### config.mk
export PLATFORM = ihp-sg13g2
export DESIGN_NAME = apb_master_module
export DESIGN_NICKNAME = d
export VERILOG_FILES = /design/src/rtl/apb_master_pkg.sv /design/src/rtl/apb_cmd_fifo_module.sv /design/src/rtl/apb_master_module.sv
export SDC_FILE = /design/constraint.sdc
export NUM_CORES = 1
export LEC_CHECK = 0
export BUFFER_PORTS_ARGS = -buffer_cell sg13g2_buf_2
export CAP_MARGIN = 30
export CORE_MARGIN = 20
export CORE_UTILIZATION = 44
export CTS_CLUSTER_SIZE = 5
export DETAILED_ROUTE_END_ITERATION = 8
export GPL_TIMING_DRIVEN = 0
export PLACE_DENSITY_LB_ADDON = 0.15
export SETUP_SLACK_MARGIN = 0.1
export SLEW_MARGIN = 0
export SYNTH_ARGS = -nofsm -noshare
export SYNTH_HDL_FRONTEND = slang
export SYNTH_SLANG_ARGS = --single-unit
### constraint.sdc
create_clock -name clk_i -period 2.4 [get_ports clk_i]
set_clock_uncertainty 0.05 [all_clocks]
set_input_delay 0.12 -clock clk_i [delete_from_list [all_inputs] [get_ports clk_i]]
set_output_delay 0.12 -clock clk_i [all_outputs]
set_load 0.02 [all_outputs]
### src/rtl/apb_master_pkg.sv
// Shared definitions for the APB command master: FSM encoding, default widths
// and the matmul accelerator register map used by sequencers and benches.
package apb_master_pkg;

  typedef enum logic [1:0] {
    ST_IDLE   = 2'd0,
    ST_SETUP  = 2'd1,
    ST_ACCESS = 2'd2
  } apb_state_e;

  localparam int DEF_DATA_WIDTH = 8;
  localparam int DEF_BUS_WIDTH  = 16;

  // One strobe bit per element lane on the bus.
  function automatic int strb_width(input int bus_width, input int data_width);
    return bus_width / data_width;
  endfunction

  localparam int MAX_DIM = strb_width(DEF_BUS_WIDTH, DEF_DATA_WIDTH);

  localparam logic [31:0] MATMUL_CTRL_OFFSET    = 32'h0000_0000;
  localparam logic [31:0] MATMUL_OP_A_OFFSET    = 32'h0000_0004;
  localparam logic [31:0] MATMUL_OP_B_OFFSET    = 32'h0000_0008;
  localparam logic [31:0] MATMUL_FLAGS_OFFSET   = 32'h0000_000C;
  localparam logic [31:0] MATMUL_SCRATCH_OFFSET = 32'h0000_0010;

endpackage

### src/rtl/apb_cmd_fifo_module.sv
// Synchronous show-ahead FIFO holding queued APB commands; no same-cycle bypass.
module apb_cmd_fifo_module #(
  parameter int WIDTH = 8,
  parameter int DEPTH = 4,
  localparam int PTR_W = $clog2(DEPTH),
  localparam int CNT_W = PTR_W + 1
) (
  input  logic             clk_i,
  input  logic             rst_i,
  input  logic             push_i,
  input  logic [WIDTH-1:0] wdata_i,
  input  logic             pop_i,
  output logic [WIDTH-1:0] rdata_o,
  output logic             full_o,
  output logic             empty_o,
  output logic [CNT_W-1:0] count_o
);

  logic [WIDTH-1:0] mem [DEPTH];
  logic [PTR_W-1:0] wr_ptr;
  logic [PTR_W-1:0] rd_ptr;
  logic [CNT_W-1:0] count;
  logic             do_push;
  logic             do_pop;

  assign full_o  = (count == CNT_W'(DEPTH));
  assign empty_o = (count == '0);
  assign count_o = count;
  assign rdata_o = mem[rd_ptr];

  assign do_push = push_i && !full_o;
  assign do_pop  = pop_i && !empty_o;

  // NOTE: storage is not reset; an entry is only read after it has been written.
  always_ff @(posedge clk_i) begin
    if (do_push) mem[wr_ptr] <= wdata_i;
  end

  // NOTE: sequential state uses <= so every flop samples pre-edge values.
  always_ff @(posedge clk_i or posedge rst_i) begin
    if (rst_i) begin
      wr_ptr <= '0;
      rd_ptr <= '0;
      count  <= '0;
    end else begin
      if (do_push) wr_ptr <= wr_ptr + PTR_W'(1);
      if (do_pop)  rd_ptr <= rd_ptr + PTR_W'(1);
      if (do_push && !do_pop)      count <= count + CNT_W'(1);
      else if (do_pop && !do_push) count <= count - CNT_W'(1);
    end
  end

endmodule

### src/rtl/apb_master_module.sv
// APB initiator: queues host commands and issues them as SETUP/ACCESS transfers
// with a per-transfer pready timeout and a one-cycle response pulse.
module apb_master_module
  import apb_master_pkg::*;
#(
  parameter int DATA_WIDTH = 8,
  parameter int BUS_WIDTH  = 16,
  parameter int ADDR_WIDTH = 32,
  parameter int CMD_DEPTH  = 4,
  parameter int TIMEOUT    = 16,
  localparam int STRB_W    = strb_width(BUS_WIDTH, DATA_WIDTH)
) (
  input  logic                  clk_i,
  input  logic                  rst_i,
  input  logic                  cmd_valid_i,
  output logic                  cmd_ready_o,
  input  logic                  cmd_write_i,
  input  logic [ADDR_WIDTH-1:0] cmd_addr_i,
  input  logic [BUS_WIDTH-1:0]  cmd_wdata_i,
  input  logic [STRB_W-1:0]     cmd_strb_i,
  output logic                  rsp_valid_o,
  output logic [BUS_WIDTH-1:0]  rsp_rdata_o,
  output logic                  rsp_err_o,
  output logic                  rsp_timeout_o,
  output logic                  busy_o,
  output logic                  psel_o,
  output logic                  penable_o,
  output logic                  pwrite_o,
  output logic [ADDR_WIDTH-1:0] paddr_o,
  output logic [BUS_WIDTH-1:0]  pwdata_o,
  output logic [STRB_W-1:0]     pstrb_o,
  input  logic                  pready_i,
  input  logic                  pslverr_i,
  input  logic [BUS_WIDTH-1:0]  prdata_i
);

  localparam int CMD_W = ADDR_WIDTH + BUS_WIDTH + STRB_W + 1;
  localparam int CNT_W = $clog2(CMD_DEPTH) + 1;
  localparam int TMO_W = $clog2(TIMEOUT);

  apb_state_e state, state_n;

  logic [CMD_W-1:0]      fifo_rdata;
  logic                  fifo_full;
  logic                  fifo_empty;
  logic [CNT_W-1:0]      fifo_count;
  logic                  fifo_pop;
  logic                  xfer_done;
  logic                  xfer_abort;
  logic [TMO_W-1:0]      tmo_cnt;

  logic                  x_write;
  logic [ADDR_WIDTH-1:0] x_addr;
  logic [BUS_WIDTH-1:0]  x_wdata;
  logic [STRB_W-1:0]     x_strb;

  apb_cmd_fifo_module #(
    .WIDTH (CMD_W),
    .DEPTH (CMD_DEPTH)
  ) u_cmd_fifo (
    .clk_i   (clk_i),
    .rst_i   (rst_i),
    .push_i  (cmd_valid_i && cmd_ready_o),
    .wdata_i ({cmd_write_i, cmd_addr_i, cmd_wdata_i, cmd_strb_i}),
    .pop_i   (fifo_pop),
    .rdata_o (fifo_rdata),
    .full_o  (fifo_full),
    .empty_o (fifo_empty),
    .count_o (fifo_count)
  );

  assign cmd_ready_o = !fifo_full;
  assign busy_o      = (fifo_count != '0) || (state != ST_IDLE);

  always_ff @(posedge clk_i or posedge rst_i) begin
    if (rst_i) state <= ST_IDLE;
    else       state <= state_n;
  end

  // NOTE: every output of this block gets a default first, so no latch can form.
  always_comb begin
    state_n    = state;
    fifo_pop   = 1'b0;
    xfer_done  = 1'b0;
    xfer_abort = 1'b0;
    unique case (state)
      ST_IDLE: begin
        if (!fifo_empty) begin
          fifo_pop = 1'b1;
          state_n  = ST_SETUP;
        end
      end
      ST_SETUP: state_n = ST_ACCESS;
      ST_ACCESS: begin
        // pready in the last allowed cycle still wins over the abort.
        if (pready_i)                             xfer_done  = 1'b1;
        else if (tmo_cnt == TMO_W'(TIMEOUT - 1))  xfer_abort = 1'b1;
        if (xfer_done || xfer_abort) begin
          if (!fifo_empty) begin
            fifo_pop = 1'b1;
            state_n  = ST_SETUP;
          end else begin
            state_n  = ST_IDLE;
          end
        end
      end
      default: state_n = ST_IDLE;
    endcase
  end

  always_ff @(posedge clk_i or posedge rst_i) begin
    if (rst_i) begin
      x_write       <= 1'b0;
      x_addr        <= '0;
      x_wdata       <= '0;
      x_strb        <= '0;
      tmo_cnt       <= '0;
      rsp_valid_o   <= 1'b0;
      rsp_rdata_o   <= '0;
      rsp_err_o     <= 1'b0;
      rsp_timeout_o <= 1'b0;
    end else begin
      if (fifo_pop) {x_write, x_addr, x_wdata, x_strb} <= fifo_rdata;
      tmo_cnt       <= (state == ST_ACCESS && !pready_i && !xfer_abort) ?
                       tmo_cnt + TMO_W'(1) : '0;
      rsp_valid_o   <= xfer_done || xfer_abort;
      rsp_rdata_o   <= (xfer_done && !x_write) ? prdata_i : '0;
      rsp_err_o     <= xfer_abort || (xfer_done && pslverr_i);
      rsp_timeout_o <= xfer_abort;
    end
  end

  assign psel_o    = (state == ST_SETUP) || (state == ST_ACCESS);
  assign penable_o = (state == ST_ACCESS);
  assign pwrite_o  = x_write;
  assign paddr_o   = x_addr;
  assign pwdata_o  = x_wdata;
  assign pstrb_o   = x_write ? x_strb : '0;

endmodule

# Yosys cells after proc, flatten, opt, wreduce, memory -nomap -nowiden
# Memory sizes are Yosys's and may differ from the RTL's. A register that Yosys moved wholly into a read port is not among the register bits.
# Index checks and enable logic that the tools add are counted.
# totals
ram_bits	204
ff_bits	32
n_memories	1
# memory_table
memory	depth	width	read_ports	rd_ports_with_merged_regs	write_ports	line	rtl
u_cmd_fifo.mem	4	51	1	1	1	apb_cmd_fifo_module.sv:19	logic [WIDTH-1:0] mem [DEPTH];
# op_classes
eq_ne	6
add_sub_neg	5
muxes	21
reduce_logical	27
# ops
op	count
16-bit 2-to-1 mux	1
1-bit 2-to-1 mux	12
1-bit logical AND	9
1-bit zero test	7
2-bit 2-to-1 mux	3
3-bit 2-to-1 mux	2
2-bit case mux with 3 select lines	1
1-bit logical OR	5
2-bit by 1-bit adder with 2-bit output (second input constant)	2
4-bit by 1-bit adder with 4-bit output (second input constant)	1
4-bit == test (second input constant)	1
4-bit 2-to-1 mux	1
2-bit nonzero test	2
3-bit by 1-bit adder with 3-bit output (second input constant)	1
3-bit == test (second input constant)	1
3-bit zero test	1
3-bit nonzero test	1
3-bit by 1-bit subtractor with 3-bit output (second input constant)	1
2-bit by 1-bit == test with 1-bit output (second input constant)	1
2-bit == test (second input constant)	1
2-bit zero test	1
2-bit by 1-bit != test with 1-bit output (second input constant)	1
2-bit != test (second input constant)	1
1-bit case mux with 2 select lines	1
2-bit AND reduction	1

# Depth between registers and ports, before layout
# Gate-level depths: netlist (run 1).
# depth
depth_word	11
mapped_depth	7
depth_no_buf	4

# Hierarchy
# From an unflattened synthesis (run 1), not the netlist that was laid out.
# hier_totals
hier_cells	730
area_unflattened_um2	22732.6
# by_module_without_submodules
mod	n_inst	cells_each	seq_area_each_um2	area_per_inst_um2
apb_cmd_fifo_module	1	545	10336.6	17354.7
apb_master_module	1	185	3723.1	5377.9

# Worst setup path after synthesis (run 1)
# No wires, ideal clock.
# synth_timing
path_type	register to register
startpoint	register tmo_cnt[0]
endpoint	register x_wdata[0], in the netlist pwdata_o[0] (read register of u_cmd_fifo.mem)
n_path_buf	3
slack_ns	1.228
period_less_slack_ns	1.172
t_arrival_ns	0.998
path_stages_with_launch	7
required_time_ns	2.227
path_cell_list	dfrbpq_1 > nand4_1 > buf_4 > a221oi_1 > buf_8 > buf_8 > mux2_2
# synth_between
elab_chain_len	7
# synth_lines
element	line	rtl
from (decl)	apb_master_module.sv:50	logic [TMO_W-1:0] tmo_cnt;
from (signal assigned)	apb_master_module.sv:124	tmo_cnt <= (state == ST_ACCESS && !pready_i && !xfer_abort) ?
4-bit == test	apb_master_module.sv:97	else if (tmo_cnt == TMO_W'(TIMEOUT - 1)) xfer_abort = 1'b1;
1-bit 2-to-1 mux	apb_master_module.sv:97	
1-bit 2-to-1 mux	apb_master_module.sv:96	if (pready_i) xfer_done = 1'b1;
1-bit 2-to-1 mux	apb_master_module.sv:86	unique case (state)
1-bit logical OR	apb_master_module.sv:98	if (xfer_done || xfer_abort) begin
1-bit 2-to-1 mux	apb_master_module.sv:98	
1-bit case mux with 2 select lines	apb_master_module.sv:86	
to (decl)	apb_master_module.sv:54	logic [BUS_WIDTH-1:0] x_wdata;
# No other way between the ends. The select of a mux whose other input is x is not followed.
# A chain may end at the register's enable or synchronous reset.

# Worst setup path in the final report (run 1)
# layout_timing
startpoint	register u_cmd_fifo.count[1], in the netlist u_cmd_fifo.count_o[1]
endpoint	register x_wdata[9], in the netlist pwdata_o[9] (read register of u_cmd_fifo.mem)
# layout_between
elab_chain_len	4
# layout_lines
element	line	rtl
from (decl)	apb_cmd_fifo_module.sv:22	logic [CNT_W-1:0] count;
from (signal assigned)	apb_cmd_fifo_module.sv:48	if (do_push && !do_pop) count <= count + CNT_W'(1);
from (signal assigned)	apb_cmd_fifo_module.sv:49	else if (do_pop && !do_push) count <= count - CNT_W'(1);
3-bit zero test *	apb_cmd_fifo_module.sv:27	assign empty_o = (count == '0);
1-bit 2-to-1 mux *	apb_master_module.sv:88, apb_master_module.sv:99	
1-bit 2-to-1 mux	apb_master_module.sv:98	
1-bit case mux with 2 select lines *	apb_master_module.sv:86	
# Mark *: on every way between the ends. The rest lies on a longest branch, timed or not.

==> flow_metrics.tcl, run 1 <==
set metrics [dict create \
    antenna_found_initial 0 \
    min_from "prdata_i[1]" \
    multiInputGateArea_mm2 0.00736 \
    worstReg2RegStart "u_cmd_fifo.count_o[1]$_DFFE_PP0P_" \
    regToRegSetupSlack_ns 0.35 \
    timing.fmax_ghz 0.487 \
    netlist_area_mm2 0.0223 \
    violations "max-fanout violations" \
    yosysTopAreaCellShare_pct 63.0 \
    clk_pin_slew_ns 0.02 \
    start_util_pct 45.3 \
    nNetsFinal 1350 \
    setup_viol 0 \
    io_buffers 144 \
    status "finished, violations left" \
    via_per_inst 5.56 \
    worst-setup-path-type "register to register" \
    worst-path-max-fanout 8 \
    synth_most_common_cell "dfrbpq_1" \
    r2r-end "pwdata_o[9]$_DFFE_PP0P_" \
    hold-path-endpoint "rsp_rdata_o[1]$_DFF_PP0_" \
    grtUsageTotal_pct 7.67 \
    report.final.slew_viol_count 0 \
    reg2reg_depth 9 \
    layout_min_cycle_time_ns 2.05 \
    vdd_ir_drop_max_mv 11.0 \
    final-hold-violation-count 0 \
    grt_pass1_vias 8121 \
    routed-wl-metal4_um 327 \
    clockRootBuffer "buf_8" \
    finalPower_mw 22.8 \
    cts_inserted_buffers 75 \
    wl_metal2_mm 22.0 \
    die_area_mm2 0.0703 \
    finalCritPeriodShare_pct 85.6 \
    ys_types 29 \
    drt-total-wl_mm 40.9 \
    stdcell_count 1283 \
    syn_inst 730 \
    whs_path_depth 3 \
    antennaDiodeCount 0 \
    synth_area_leaders "dfrbpq_1 63%, mux2_1 20%, mux4_1 8.7%" \
    drt_iter0_markers 297 \
    ys.flop_type "dfrbpq_1" \
    hpwl_mm 28.9 \
    pin_count 146 \
    crit_chain "buf_8 -> buf_1 -> nor2_2 -> a221oi_1 -> buf_8 -> buf_1 -> buf_8 -> buf_1 -> mux2_1" \
    crit_family "buffers and inverters" \
    gp_congestion 0.500 \
    cts.sinks 287 \
    cp_slowest_cell "buf_1" \
    num_vias 7139 \
    tap_cells 0 \
    area_growth_pct 35.8 \
    tritoncts "built" \
    slowest_delay_ns 0.35 \
    ant_nets 0 \
    setup.worst_path.start_class "register" \
    dp_cells 1130 \
    clockBufferDepth 3 \
    postCtsSetupRepairBufs 0 \
    cp.buffers_inverters 6 \
    fin_hold_ws_ns 0.201 \
    drv_cap 0 \
    ys_warn_count 1 \
    avgRoutedWirePerCell_um 31.9 \
    grt_max_degree 17 \
    rsz0062_at_grt "false" \
    drive_gt1_share_pct 21.8 \
    die_h_um 265 \
    worstSkewPairLatency_ns 0.39 \
    drv_fanout 1 \
    htreeDepth 4 \
    overflow 0 \
    final_util_pct 61.6 \
    ys_seq_elements 287 \
    die_w_um 265 \
    p_leak_nw 1490 \
    core_mm2 0.0493 \
    ys_seq_area_share_pct 63.0 \
    slew_headroom_pct 82.0 \
    post_synth.cell_area_avg_um2 30.6 \
    regArea_mm2 0.0141 \
    synth_common_cells "287 x dfrbpq_1, 248 x mux2_1, 51 x mux4_1" \
    arrival_ns 2.26 \
    worst_pin_slew_ns 0.450 \
    first_pass_iters 4 \
    endpoint_kind "register" \
    power.density_mw_per_mm2 752 \
    grt_pass1_wl_mm 60.8 \
    synth_area_leader_cell "dfrbpq_1" \
    setup_tns_ns 0 \
    wl_metal3_mm 18.6 \
    drcViolationCount 0 \
    hp-class "input port to register" \
    cp_data_required_time_ns 2.61 \
    row_count 58 \
    cts-resized-gates 0 \
    n_fill_cell 2225 \
]
[worst max-delay path by stage]
| stage | start | endpoint | cells after the start |
|---|---|---|---|
| 6_report | u_cmd_fifo.count_o[1]$_DFFE_PP0P_ | pwdata_o[9]$_DFFE_PP0P_ | 9 |
| 5_1_grt | u_cmd_fifo.count_o[1]$_DFFE_PP0P_ | pwdata_o[9]$_DFFE_PP0P_ | 9 |
| 4_1_cts | u_cmd_fifo.count_o[1]$_DFFE_PP0P_ | pwdata_o[9]$_DFFE_PP0P_ | 9 |
| 3_3_place_gp | rst_i | pwdata_o[4]$_DFFE_PP0P_ | 2 |
| 2_1_floorplan | rst_i | paddr_o[0]$_DFFE_PP0P_ | 1 |
| 3_5_place_dp | u_cmd_fifo.count_o[1]$_DFFE_PP0P_ | paddr_o[6]$_DFFE_PP0P_ | 9 |
[repair_timing]
item                                   CTS  global route
hold buffers                            71             0
endpoints found under the hold margin  225             0
setup endpoints to repair                0             0
[cell usage in the layout (no fill, tap or decap)]
cell,count
nor2_2,1
a21oi_2,1
inv_1,6
mux4_1,51
nand2b_1,3
tiehi,204
nor2_1,10
xnor2_1,3
dfrbpq_1,287
mux2_2,8
nand4_1,3
xor2_1,5
dlygate4sd3_1,71
nor3_1,3
buf_8,27
or4_1,1
or2_1,1
nor2b_1,3
nand2_1,11
buf_4,9
buf_1,60
and2_1,19
a21oi_1,3
mux2_1,248
a221oi_1,2
buf_2,153
nand3_1,1
o21ai_1,7
a21o_1,1
buf_16,80
nor3_2,1
[area by class of cell]
class	count	share of cell area, %
tie cells	204	4.88
plain buffers	50	2.81
repair buffers	268	9.40
flip-flops and latches	287	46.4
inverters	6	0.108
clock buffers	82	12.1
multi-input cells	386	24.3
[sequential cells by signal, indices dropped and copies added (netlist names), 3 cells and up]
signal              count
paddr_o                32
pwdata_o               16
rsp_rdata_o            16
tmo_cnt                 4
u_cmd_fifo.count_o      3
u_cmd_fifo.mem        204
[per-layer routing]
layer	vias up	GRT usage, %	share of wire, %
Metal2	3221	18.4	54
Metal4	0	0.0679	0.80
Metal5	-	0	0
Metal3	61	12.7	46
Metal1	3857	-	-
[power breakdown]
group          internal [mW]  total [mW]  switching [mW]
clock                   4.88        6.71            1.82
sequential              9.67        10.4           0.752
combinational           3.58        5.67            2.08
total                   18.1        22.8            4.66
[through the flow]
step	setup slack [ns]	cell area, um2
floorplan	0.584	23800
global placement	-0.436	25100
detailed placement	0.321	25500
CTS	0.300	30300
global route	0.176	30300
finish	0.346	30300
[cell families after synthesis]
logic type      count (synthesis)  synth area share [%]
compound gates                 14                 0.659
xor+xnor                        8                 0.520
buf+inv                        56                  3.97
flops                         287                  63.0
mux                           307                  29.6
other cells                     1                0.0325
simple gates                   57                  2.24
[worst min-delay path, stage by stage]
cell	delay, ns
dlygate4sd3_1	0.36
buf_2	0.07
and2_1	0.06
Power figures use the tool's default switching activity.
==> inputs of run 2 (changes only) <==
Settings changed: CORE_UTILIZATION 44 to 55.
==> flow_metrics.tcl, run 2 (synthesis gave the netlist of run 1 again) <==
set metrics [dict create \
    worst-path-max-fanout 8 \
    avgRoutedWirePerCell_um 31.4 \
    nNetsFinal 1350 \
    grt_pass1_vias 8102 \
    post-place-ws_ns 0.338 \
    report.final.slew_viol_count 0 \
    drt_iter0_markers 237 \
    final_util_pct 76.7 \
    slew_headroom_pct 80.9 \
    postCtsHoldBufs 71 \
    antenna_found_initial 0 \
    hpwl_mm 28.0 \
    start_util_pct 56.5 \
    cp_data_required_time_ns 2.61 \
    drive_gt1_share_pct 21.8 \
    core_mm2 0.0395 \
    num_vias 7196 \
    worstReg2RegStart "u_cmd_fifo.count_o[1]$_DFFE_PP0P_" \
    setup_viol 0 \
    drv_fanout 1 \
    antennaDiodeCount 0 \
    cts-resized-gates 0 \
    via_per_inst 5.61 \
    finalCritPeriodShare_pct 85.6 \
    drcViolationCount 0 \
    place_area_mm2 0.0255 \
    gp_congestion 0.550 \
    drt-total-wl_mm 40.3 \
    cts.sinks 287 \
    final-hold-violation-count 0 \
    setup.worst_path.start_class "register" \
    clockBufferDepth 3 \
    worst-setup-path-type "register to register" \
    layout_min_cycle_time_ns 2.06 \
    p_leak_nw 899 \
    pin_count 146 \
    clk_pin_slew_ns 0.02 \
    grtUsageTotal_pct 9.25 \
    worst_pin_slew_ns 0.478 \
    power.density_mw_per_mm2 752 \
    final_common_cell "dfrbpq_1" \
    rsz0062_at_grt "false" \
    stdcell_count 1283 \
    dp_cells 1130 \
    overflow 0 \
    timing.fmax_ghz 0.487 \
    area_growth_pct 35.8 \
    layout_common_cells "287 x dfrbpq_1, 248 x mux2_1, 204 x tiehi" \
    tritoncts "built" \
    ant_nets 0 \
    fin_ws_ns 0.345 \
    postCtsSetupRepairBufs 0 \
    io_buffers 144 \
    die_w_um 241 \
    htreeDepth 4 \
    fin_hold_ws_ns 0.139 \
    violations "max-fanout violations" \
    setup_tns_ns 0 \
    hp-class "input port to asynchronous set/reset pin" \
    drv_cap 0 \
    first_pass_iters 4 \
    cts_inserted_buffers 75 \
    worstSkewPairLatency_ns 0.39 \
    row_count 52 \
    die_area_mm2 0.0583 \
    largest_reg_flops 204 \
    arrival_ns 2.27 \
    tap_cells 0 \
    startpoint "u_cmd_fifo.count_o[1]$_DFFE_PP0P_" \
    die_h_um 241 \
    finalPower_mw 22.8 \
    regMostFlops "u_cmd_fifo.mem" \
    clockRootBuffer "buf_8" \
    endpoint_kind "register" \
    vdd_ir_drop_max_mv 9.59 \
    status "finished, violations left" \
    grt_pass1_wl_mm 61.4 \
    final_area_mm2 0.0303 \
    grt_max_degree 17 \
]
==> run 2: critical path, cell delays in order (launching register included) <==
cell and delay [ns]:
dfrbpq_1 0.19, buf_8 0.07, buf_1 0.14, nor2_2 0.08
a221oi_1 0.21, buf_8 0.13, buf_1 0.38, buf_8 0.19
buf_1 0.25, mux2_1 0.23
==> run 2: cell type report <==
class / instances / area (um2)
inverters: 6 / 32.7
multi-input cells: 386 / 7360
repair buffers: 268 / 2850
tie cells: 204 / 1480
flip-flops and latches: 287 / 14100
plain buffers: 50 / 853
fillers: 1355 / 9220
clock buffers: 82 / 3680
==> run 2: worst paths after layout <==
| kind | endpoint | slack, ns | depth (start not counted) |
|---|---|---|---|
| min reg2reg | u_cmd_fifo.wr_ptr[0]$_DFFE_PP0P_ | 0.26 | 1 |
| max in group asynchronous | pwdata_o[13]$_DFFE_PP0P_ | 1.48 | 5 |
| max reg2reg | pwdata_o[15]$_DFFE_PP0P_ | 0.34 | 9 |
| max | pwdata_o[15]$_DFFE_PP0P_ | 0.34 | 9 |
| min in group clk_i | rsp_rdata_o[13]$_DFF_PP0_ | 0.21 | 3 |
| min | u_cmd_fifo.count_o[1]$_DFFE_PP0P_ | 0.14 | 3 |
==> run 2: where the power goes <==
group	internal, mW	switching, mW	total (mW)
combinational	3.58	2.07	5.66
sequential	9.67	0.772	10.4
clock	4.88	1.80	6.69
==> run 2: routing by layer <==
layer | routed length, um | GRT usage [%] | vias up | share of wire, %
Metal1 | - | - | 3873 | -
Metal2 | 22200 | 23.4 | 3274 | 55
Metal3 | 17800 | 14.6 | 49 | 44
Metal4 | 333 | 0 | 0 | 0.83
Metal5 | 0 | 0 | - | 0
